$ cat config.mk
export PLATFORM = ihp-sg13g2
export DESIGN_NAME = iterative_shifter
export DESIGN_NICKNAME = d
export VERILOG_FILES = /design/src/rtl/iterative_shifter.sv
export SDC_FILE = /design/constraint.sdc
export NUM_CORES = 1
export LEC_CHECK = 0
export ABC_AREA = 1
export BUFFER_PORTS_ARGS = -buffer_cell sg13g2_buf_2
export CELL_PAD_IN_SITES_DETAIL_PLACEMENT = 0
export CELL_PAD_IN_SITES_GLOBAL_PLACEMENT = 1
export CORE_MARGIN = 24
export CORE_UTILIZATION = 38
export CTS_BUF_LIST = sg13g2_buf_4
export DETAILED_ROUTE_END_ITERATION = 6
export MAX_ROUTING_LAYER = Metal4
export PLACE_DENSITY_LB_ADDON = 0.3
export SETUP_SLACK_MARGIN = 0.3
export SYNTH_ARGS = -nofsm -noshare
export SYNTH_HDL_FRONTEND = slang
export SYNTH_SLANG_ARGS = --single-unit
$ cat constraint.sdc
create_clock -name clk_i -period 3.1 [get_ports clk_i]
set_input_delay 0.62 -clock clk_i [delete_from_list [all_inputs] [get_ports clk_i]]
set_output_delay 0.62 -clock clk_i [all_outputs]
set_load 0.02 [all_outputs]
$ cat src/rtl/iterative_shifter.sv
// -----------------------------------------------------------------------------
// iterative_shifter
//
// Multi-cycle shift unit for the area-reduced core. Performs SLL / SRL / SRA by
// moving the operand at most STEP bit positions per clock, so only a small
// shifter is needed instead of a full 32-bit barrel shifter.
//
// Handshake: start_i is accepted in IDLE or DONE. busy_o is high while the
// operation is in progress, done_o pulses for one cycle when it completes and
// c_o is updated only on completion. abort_i cancels an in-flight shift.
//
// Ports:
//   clk_i    : clock, rising edge
//   rst_i    : asynchronous active-high reset
//   start_i  : request a new shift (IDLE or DONE only)
//   abort_i  : cancel the shift in progress
//   a_i      : 32-bit operand       (sampled on the accept edge)
//   shamt_i  : 5-bit shift amount   (sampled on the accept edge)
//   type_i   : 4-bit ALU shift code (sampled on the accept edge)
//   busy_o   : shift in progress
//   done_o   : one-cycle completion pulse
//   c_o      : result register
// -----------------------------------------------------------------------------
module iterative_shifter #(
   parameter int STEP = 1          // legal: 1, 2, 4, 8, 16
) (
   input  logic        clk_i,
   input  logic        rst_i,
   input  logic        start_i,
   input  logic        abort_i,
   input  logic [31:0] a_i,
   input  logic [4:0]  shamt_i,
   input  logic [3:0]  type_i,
   output logic        busy_o,
   output logic        done_o,
   output logic [31:0] c_o
);

   // ALU operation codes shared with the rest of the core (defines.v).
   localparam logic [3:0] ALU_SLL = 4'b0001;
   localparam logic [3:0] ALU_SRL = 4'b0101;
   localparam logic [3:0] ALU_SRA = 4'b1101;

   localparam logic [1:0] S_IDLE  = 2'd0;
   localparam logic [1:0] S_SHIFT = 2'd1;
   localparam logic [1:0] S_DONE  = 2'd2;

   localparam logic [4:0] STEP_AMT = 5'(STEP);

   logic [1:0]  state_q, state_d;
   logic [31:0] work_q,  work_d;
   logic [4:0]  rem_q,   rem_d;
   logic [3:0]  type_q,  type_d;
   logic        sign_q,  sign_d;
   logic [31:0] c_q,     c_d;

   logic [4:0]  step_k;
   logic [31:0] sign_fill;
   logic [31:0] shifted;
   logic        type_ok;

   always_comb begin
      // The final step may be shorter than STEP; k never exceeds rem so rem
      // cannot wrap.
      step_k    = (rem_q < STEP_AMT) ? rem_q : STEP_AMT;
      // SRA fills with the sign captured at accept rather than work_q[31],
      // which keeps the fill correct regardless of intermediate contents.
      sign_fill = sign_q ? ~(32'hFFFF_FFFF >> step_k) : 32'h0;

      case (type_q)
         ALU_SLL: shifted = work_q << step_k;
         ALU_SRL: shifted = work_q >> step_k;
         ALU_SRA: shifted = (work_q >> step_k) | sign_fill;
         default: shifted = work_q;
      endcase

      type_ok = (type_i == ALU_SLL) || (type_i == ALU_SRL) || (type_i == ALU_SRA);
   end

   always_comb begin
      state_d = state_q;
      work_d  = work_q;
      rem_d   = rem_q;
      type_d  = type_q;
      sign_d  = sign_q;
      c_d     = c_q;

      case (state_q)
         S_IDLE, S_DONE: begin
            if (start_i) begin
               work_d = a_i;
               rem_d  = shamt_i;
               type_d = type_i;
               sign_d = a_i[31];
               if (!type_ok) begin
                  c_d     = 32'h0;
                  state_d = S_DONE;
               end else if (shamt_i == 5'd0) begin
                  c_d     = a_i;
                  state_d = S_DONE;
               end else begin
                  state_d = S_SHIFT;
               end
            end else begin
               state_d = S_IDLE;
            end
         end

         S_SHIFT: begin
            // abort wins over a completion in the same cycle; start_i is
            // deliberately ignored here.
            if (abort_i) begin
               state_d = S_IDLE;
            end else begin
               work_d = shifted;
               rem_d  = rem_q - step_k;
               if (rem_q == step_k) begin
                  c_d     = shifted;
                  state_d = S_DONE;
               end
            end
         end

         default: state_d = S_IDLE;
      endcase
   end

   always_ff @(posedge clk_i or posedge rst_i) begin
      if (rst_i) begin
         state_q <= S_IDLE;
         work_q  <= 32'h0;
         rem_q   <= 5'd0;
         type_q  <= 4'd0;
         sign_q  <= 1'b0;
         c_q     <= 32'h0;
      end else begin
         state_q <= state_d;
         work_q  <= work_d;
         rem_q   <= rem_d;
         type_q  <= type_d;
         sign_q  <= sign_d;
         c_q     <= c_d;
      end
   end

   assign busy_o = (state_q == S_SHIFT);
   assign done_o = (state_q == S_DONE);
   assign c_o    = c_q;

endmodule

# Yosys cells after proc, flatten, opt, wreduce, memory -nomap -nowiden
# Cells that the tools add are included.
# totals
regBits	76
input_bits	45
out_inout_bits	34
# classes
add_sub_neg	1
magnitude_cmp	1
eq_ne	14
shift	3
muxes	21
bitwise_logic	2
reduce_logical	9
# ops
cell	n
$mux 32	8
$pmux 32 s2	2
$pmux 32 s3	1
$not 32->32	1
$or 32x32->32	1
$shl 32x5->32	1
$shr 32x5->32	1
$shr 32x5->32 const A	1
$mux 5	3
$mux 2	5
$pmux 5 s2	1
$eq 4x1->1 const B	2
$eq 4x3->1 const B	2
$eq 4x4->1 const B	2
$eq 5x5->1	1
$logic_not 5->1	1
$lt 5x1->1 const B	1
$reduce_and 5->1	1
$sub 5x5->5	1
$ne 2x2->1 const B	2
$pmux 2 s2	1
$ne 3x2->1 const B	1
$ne 3x3->1 const B	1
$reduce_and 3->1	1
other kinds (8)	9

# Longest topological paths before layout
# Gate-level depths: netlist (run 1).
# logic_depth
word_depth	10
depth_mapped	12
ltp_nobuf	10

# Worst setup path after synthesis (run 1)
# Ideal clock, no wire load.
# synth_path
kind	input to register
startpoint	in type_i[3]
endpoint	reg c_q[10] (netlist: c_o[10])
setup_time_ns	0.123
arrival_time_ns	1.300
required_ns	2.977
slack_ns	1.676
stages	11
path_cell_list	inv_1 -> nor2_1 -> nor3_1 -> buf_2 -> nand3_1 -> nand3_1 -> buf_4 -> inv_4 -> buf_8 -> nor2_1 -> a21oi_1
# synth_via
elab_chain_len	6
word_cells_on_any_way	10
cone_classes	eq/ne: 4; mux: 3; reduce/logical: 3
# synth_rtl
element	line	text
start, declared	33	input logic [3:0] type_i,
$eq 4x1->1 / $eq 4x3->1 (equally long branches)	77	type_ok = (type_i == ALU_SLL) || (type_i == ALU_SRL) || (type_i == ALU_SRA);
$logic_or 1x1->1	77	
$logic_or 1x1->1 (*)	77	
$mux 32	95	if (!type_ok) begin
$mux 32	90	if (start_i) begin
$pmux 32 s2	88	case (state_q)
end signal, assigned	135	c_q <= 32'h0;
end signal, assigned	142	c_q <= c_d;
end, declared	55	logic [31:0] c_q, c_d;
# Mark *: on every way between the ends. The rest lies on a longest branch, timed or not. The select of a mux whose other input is x is not followed.
# A chain may end at the register's enable or synchronous reset.

# Worst setup path in the final report (run 1)
# layout_path
startpoint	in start_i
endpoint	reg c_q[14] (netlist: c_o[14])
# layout_via
elab_chain_len	2
# layout_rtl
element	line	text
start, declared	29	input logic start_i,
$ne 2x2->1 (no line)	--	
$reduce_and 5->1 (no line)	--	
# No other way between the ends.

==> impl_metrics.env, run 1 <==
export IMPL_post_route_period_util=0.575
export IMPL_rsz0062_at_grt="false"
export IMPL_grt_usage=0.0987
export IMPL_synthXorXnorAreaFrac=0
export IMPL_drive_gt1_frac=0.125
export IMPL_final_cells=840
export IMPL_reg2reg_depth=12
export IMPL_setup_ws_ps=1320
export IMPL_synthCells=714
export IMPL_htreeDepth=4
export IMPL_post_route_util=0.432
export IMPL_multi_input_area_mm2=0.00466
export IMPL_p_sw_frac=0.265
export IMPL_cts_root_buf="buf_4"
export IMPL_synth_simple_gate_area_frac=0.399
export IMPL_dieWidth_um=202
export IMPL_routed_wl_metal3_um=9840
export IMPL_critPathCapture="c_o[14]"
export IMPL_clock_sinks=76
export IMPL_synth_area_leaders="dfrbpq_1, nand2_1, a21oi_1, nand3_1, nor2_1"
export IMPL_gp_congestion=0.633
export IMPL_cts_setup_buffers=0
export IMPL_dr_total_vias=5052
export IMPL_drtAntennaViolNets=0
export IMPL_fillers=1549
export IMPL_wire_per_inst_um=25.4
export IMPL_synth_comb_area_leader="simple AND/OR/NAND/NOR gates"
export IMPL_cts_tree="built"
export IMPL_drv_fanout=1
export IMPL_r2r_start="state_q[0]"
export IMPL_route_metal4_wl_um=636
export IMPL_grt_max_degree=17
export IMPL_slew_headroom=0.834
export IMPL_ys_types=25
export IMPL_drt_total_wl_um=21300
export IMPL_io_pins=79
export IMPL_cp_required_ps=3280
export IMPL_drt_iter0_drc=235
export IMPL_worstSkewPairLatency_ps=300
export IMPL_viasPerCell=6.01
export IMPL_drt_pass1_iter_count=6
export IMPL_fp_row_count=40
export IMPL_critPathArrivalTime_ps=1960
export IMPL_wl_metal2_um=10900
export IMPL_grt_first_pass_wirelength_um=34600
export IMPL_endpoint_kind="flip-flop"
export IMPL_cts_resized=0
export IMPL_slew_violations=0
export IMPL_placedCellCount=819
export IMPL_cp_start_kind="input pin"
export IMPL_numCtsBuffers=17
export IMPL_synth_area_leader_cell="dfrbpq_1"
export IMPL_period_minus_slack_ps=1780
export IMPL_dp_hpwl_um=17000
export IMPL_yosysSeqAreaShare=0.411
export IMPL_place_ws_ps=952
export IMPL_die_area_mm2=0.0410
export IMPL_rr_endpoint="c_o[14]"
export IMPL_p_leak_uw=0.846
export IMPL_intPower_uw=1980
export IMPL_register_area_mm2=0.00372
export IMPL_syn_nets=759
export IMPL_synth_compound_area_frac=0.116
export IMPL_clkTransAtPathRegs_ps=40
export IMPL_drc=0
export IMPL_syn_cell_area_mm2=0.00906
export IMPL_ir_drop_mv=5.82
export IMPL_synth_mux_area_frac=0
export IMPL_criticalPathCategory="in2reg"
export IMPL_p_per_area_mw_per_mm2=268
export IMPL_switching_power_uw=715
export IMPL_drv_cap=0
export IMPL_hold_viol_final=0
export IMPL_hold_class="reg2reg"
export IMPL_start_util=0.389
export IMPL_fin_worst_skew_ps=8.48
export IMPL_fin_setup_tns_ps=0
export IMPL_holdWs_ps=306
export IMPL_tap_cells=0
export IMPL_gr_total_overflow=0
export IMPL_p_comb_frac=0.234
export IMPL_syn2layout_area_growth_pct=11.2
export IMPL_crit_start="start_i"
export IMPL_synth_top_area_share=0.411
export IMPL_holdBufCountCts=0
export IMPL_port_buffers=78
export IMPL_r2r_slack_ps=1370
export IMPL_fin_nets=883
export IMPL_antenna_found_initial=0
export IMPL_outcome="finished with violations"
export IMPL_final_setup_viol_count=0
export IMPL_crit_fanout=8
export IMPL_clockBufferDepth=2
export IMPL_die_h_um=202
export IMPL_n_antenna_cell=0
export IMPL_violations="fanout limit"
export IMPL_worstMarginPinSlew_ps=416
export IMPL_yosys_warnings=1
export IMPL_seqPwrFrac=0.604
export IMPL_grt_pass1_vias=5414
export IMPL_fmax_mhz=561
export IMPL_avgSynthCellArea_um2=12.7
export IMPL_clkPwrFrac=0.162
export IMPL_synth_seq_cells=76
export IMPL_coreArea_mm2=0.0233
## per-layer routing
| metal | vias to the layer above | GRT usage | share of wire |
|---|---|---|---|
| Metal3 | 130 | 0.119 | 0.46 |
| Metal1 | 2665 | - | - |
| Metal4 | 0 | 0 | 0.030 |
| Metal5 | - | - | 0 |
| Metal2 | 2257 | 0.172 | 0.51 |
## worst max-delay path, cell delays in order
cell and delay (ps):
buf_2 50, nand2_1 120, inv_1 80, nor2_2 90
inv_2 40, nand3_1 350, inv_4 70, buf_1 190
buf_1 210, nor2_1 70, a21oi_1 70
## power by group through the flow
stage | combinational (uW) | clock (uW) | sequential (uW)
2_1_floorplan | 384 | 0 | 1680
3_3_place_gp | 628 | 0 | 1640
3_5_place_dp | 637 | 0 | 1640
4_1_cts | 639 | 454 | 1630
5_1_grt | 715 | 493 | 1650
6_report | 630 | 438 | 1630
## cell usage in the layout, fill, tap and decap left out, types with 3 or more instances in the layout
master    count
a21oi_1     100
a22oi_1       3
buf_1        81
buf_2        78
buf_4        17
dfrbpq_1     76
inv_1        22
nand2_1     229
nand2b_1      3
nand3_1      71
nand4_1      31
nor2_1       71
nor2_2        5
nor2b_1      33
o21ai_1       9
## cell families (layout without fill, tap and decap cells)
family | Yosys count | after routing
AO/OA/AOI/OAI | 114 | 114
buffers and inverters | 75 | 201
flip-flops | 76 | 76
AND/OR/NAND/NOR | 449 | 449
## how the worst min path moves through the flow
stage                         end  slack, ps  depth (start not counted)  startpoint
after floorplan            sign_q        270                          2      sign_q
final                     c_o[16]        310                          2     c_o[16]
after detailed placement  c_o[18]        300                          2     c_o[18]
after global routing      c_o[16]        320                          2     c_o[16]
after global placement    c_o[16]        290                          2     c_o[16]
after CTS                 c_o[12]        310                          2     c_o[12]
## synthesized netlist by cell type
| cell | number |
|---|---|
| inv_4 | 1 |
| a21o_1 | 1 |
| nor3_1 | 2 |
| a221oi_1 | 1 |
| nand2b_2 | 1 |
| nor3_2 | 1 |
| nor2_1 | 71 |
| inv_2 | 2 |
| nor2b_1 | 33 |
| dfrbpq_1 | 76 |
| o21ai_1 | 9 |
| buf_2 | 13 |
| nand2_1 | 229 |
| inv_1 | 18 |
| nor2_2 | 5 |
| and2_1 | 1 |
| nand3_1 | 71 |
| buf_4 | 5 |
| buf_8 | 6 |
| nand4_1 | 31 |
| nand2b_1 | 3 |
| nand3b_1 | 1 |
| a22oi_1 | 3 |
| a21oi_1 | 100 |
| buf_1 | 30 |
## stage by stage
| step | power [uW] | area, um^2 |
|---|---|---|
| global route | 2860 | 10100 |
| finish | 2700 | 10100 |
| global placement | 2270 | 9800 |
| detailed placement | 2280 | 9800 |
| CTS | 2730 | 10100 |
| floorplan | 2060 | 9060 |
## flip-flops by register name, indices dropped and copies added, names as in the netlist
register  flops
type_q        4
rem_q         5
sign_q        1
state_q       2
work_q       32
c_o          32
## layout make-up
| class | count | share of cell area |
|---|---|---|
| Clock buffer | 17 | 0.0245 |
| Clock inverter | 4 | 0.00216 |
| Inverter | 21 | 0.0123 |
| Multi-Input combinational cell | 563 | 0.463 |
| Sequential cell | 76 | 0.370 |
| Timing Repair Buffer | 159 | 0.129 |
No activity file was read; power rests on OpenSTA's default activity.
==> run 2, diff against run 1 <==
--- a/config.mk
+++ b/config.mk
@@ -5,7 +5,7 @@
 export SDC_FILE = /design/constraint.sdc
 export NUM_CORES = 1
 export LEC_CHECK = 0
-export ABC_AREA = 1
+export ABC_AREA = 0
 export BUFFER_PORTS_ARGS = -buffer_cell sg13g2_buf_2
 export CELL_PAD_IN_SITES_DETAIL_PLACEMENT = 0
 export CELL_PAD_IN_SITES_GLOBAL_PLACEMENT = 1
==> constraint.sdc (replaced) <==
create_clock -name clk_i -period 1.65 [get_ports clk_i]
set_input_delay 0.33 -clock clk_i [delete_from_list [all_inputs] [get_ports clk_i]]
set_output_delay 0.33 -clock clk_i [all_outputs]
set_load 0.02 [all_outputs]
==> impl_metrics.env, run 2 <==
export IMPL_worstSkewPairLatency_ps=300
export IMPL_drt_total_wl_um=20200
export IMPL_gp_congestion=0.625
export IMPL_synth_most_common_cell="o21ai_1"
export IMPL_synthTopCellsByCount="o21ai_1, nand2_1, dfrbpq_1"
export IMPL_reg2reg_depth=7
export IMPL_avgSynthCellArea_um2=14.6
export IMPL_wire_per_inst_um=26.3
export IMPL_dr_max_layer_used="Metal4"
export IMPL_multi_input_area_mm2=0.00435
export IMPL_final_setup_viol_count=0
export IMPL_synth_seq_cells=76
export IMPL_die_area_mm2=0.0407
export IMPL_violations="fanout limit"
export IMPL_drv_cap=0
export IMPL_r2r_slack_ps=350
export IMPL_gr_total_overflow=0
export IMPL_cp_start_kind="flip-flop"
export IMPL_p_total_uw=4980
export IMPL_cts_tree="built"
export IMPL_dieWidth_um=202
export IMPL_cp_required_ps=1820
export IMPL_clock_sinks=76
export IMPL_dr_total_vias=4721
export IMPL_synth_flop_cell="dfrbpq_1"
export IMPL_drive_gt1_frac=0.241
export IMPL_clkTransAtPathRegs_ps=40
export IMPL_p_per_area_mw_per_mm2=492
export IMPL_grt_pass1_vias=4877
export IMPL_syn_cell_area_mm2=0.00898
export IMPL_cts_root_buf="buf_4"
export IMPL_fin_nets=811
export IMPL_final_cells=768
export IMPL_grt_usage=0.0908
export IMPL_rr_endpoint="work_q[30]"
export IMPL_route_metal4_wl_um=685
export IMPL_routed_wl_metal3_um=9780
export IMPL_io_pins=79
export IMPL_final_common_cell="o21ai_1"
export IMPL_ir_drop_mv=6.59
export IMPL_place_area_mm2=0.00958
export IMPL_grt_first_pass_wirelength_um=31500
export IMPL_rsz0062_at_grt="true"
export IMPL_outcome="finished with violations"
export IMPL_slew_headroom=0.894
export IMPL_final_area_mm2=0.0101
export IMPL_worstMarginPinSlew_ps=266
export IMPL_numCtsBuffers=17
export IMPL_yosys_warnings=1
export IMPL_drc=0
export IMPL_fin_worst_skew_ps=5.48
export IMPL_syn_nets=660
export IMPL_r2r_start="rem_q[3]"
export IMPL_post_route_period_util=0.786
export IMPL_register_area_mm2=0.00373
export IMPL_wl_metal2_um=9710
export IMPL_critPathArrivalTime_ps=1470
export IMPL_endpoint_kind="flip-flop"
export IMPL_drv_fanout=1
export IMPL_fillers=1479
export IMPL_clockBufferDepth=2
export IMPL_dp_hpwl_um=15600
export IMPL_synthCells=615
export IMPL_hold_viol_final=0
export IMPL_port_buffers=78
export IMPL_crit_start="rem_q[3]"
export IMPL_ys_types=28
export IMPL_placedCellCount=729
export IMPL_drt_iter0_drc=191
export IMPL_synth_area_leaders="dfrbpq_1, o21ai_1, nand2_1, a21oi_1, and2_1"
export IMPL_yosysSeqAreaShare=0.415
export IMPL_tap_cells=0
export IMPL_drtAntennaViolNets=0
export IMPL_criticalPathCategory="reg2reg"
export IMPL_htreeDepth=4
export IMPL_p_leak_uw=0.863
export IMPL_synth_area_leader_cell="dfrbpq_1"
export IMPL_most_common_layout_cells="o21ai_1, buf_2, nand2_1"
export IMPL_n_antenna_cell=0
export IMPL_fin_setup_tns_ps=0
export IMPL_syn2layout_area_growth_pct=12.7
export IMPL_start_util=0.387
export IMPL_antenna_found_initial=0
export IMPL_critPathCapture="work_q[30]"
export IMPL_crit_fanout=6
export IMPL_holdBufCountCts=0
export IMPL_die_h_um=202
export IMPL_hold_class="in2reg"
export IMPL_fp_row_count=40
export IMPL_coreArea_mm2=0.0232
export IMPL_synth_top_area_share=0.415
export IMPL_slew_violations=0
export IMPL_fmax_mhz=771
export IMPL_grt_max_degree=17
export IMPL_drt_pass1_iter_count=5
export IMPL_period_minus_slack_ps=1300
export IMPL_viasPerCell=6.15
run 2: cells by family after synthesis:
logic type             count (synthesis)  share of synthesized area
AND/OR/NAND/NOR                      282                      0.270
AO/OA/AOI/OAI                        187                      0.206
multiplexers                           4                    0.00808
buffers and inverters                 66                      0.102
flip-flops                            76                      0.415
run 2: critical path, cell delays in order, from the launching register on:
cell and delay [ps]:
dfrbpq_2 220, or4_1 230, o21ai_1 140, buf_2 150
buf_2 120, a21oi_1 70, nor3_1 160, o21ai_1 100
run 2: stage by stage:
| stage | utilization | hold WS (ps) | setup slack [ps] |
|---|---|---|---|
| after floorplan | - | 273 | 443 |
| after global placement | 0.413 | 288 | 65.2 |
| after detailed placement | 0.413 | 292 | 43.8 |
| after CTS | 0.427 | 192 | 306 |
| after global routing | 0.436 | 179 | 268 |
| final | 0.436 | 213 | 353 |
run 2: how the worst min path moves through the flow:
| stage | from | to | slack, ps | cells past startpoint |
|---|---|---|---|---|
| after floorplan | work_q[1] | work_q[1] | 270 | 2 |
| after global placement | work_q[1] | work_q[1] | 290 | 2 |
| after detailed placement | c_o[1] | c_o[1] | 290 | 2 |
| after CTS | type_i[3] | type_q[3] | 190 | 3 |
| after global routing | type_i[2] | type_q[2] | 180 | 3 |
| final | type_i[3] | type_q[3] | 210 | 3 |
run 2: what timing repair did:
action	4_1_cts	5_1_grt
setup endpoints to repair	66	62
pin swaps	4	10
resized for setup	7	29
setup buffers	8	10
run 2: power by group:
group	switching [uW]	total (uW)	internal, uW
Clock	438	821	382
Combinational	655	1150	493
Sequential	157	3010	2860
Total	1250	4980	3730
run 2: per-layer routing:
metal	global-route usage	vias to the layer above
Metal1	-	2465
Metal4	0.00170	0
Metal2	0.149	2143
Metal3	0.115	113
Metal5	-	-
run 2: cell type report:
type                            instances  area share
Sequential cell                        76       0.369
Clock inverter                          4     0.00215
Clock buffer                           17      0.0244
Multi-Input combinational cell        473       0.430
Timing Repair Buffer                  187       0.168
Inverter                               11     0.00645
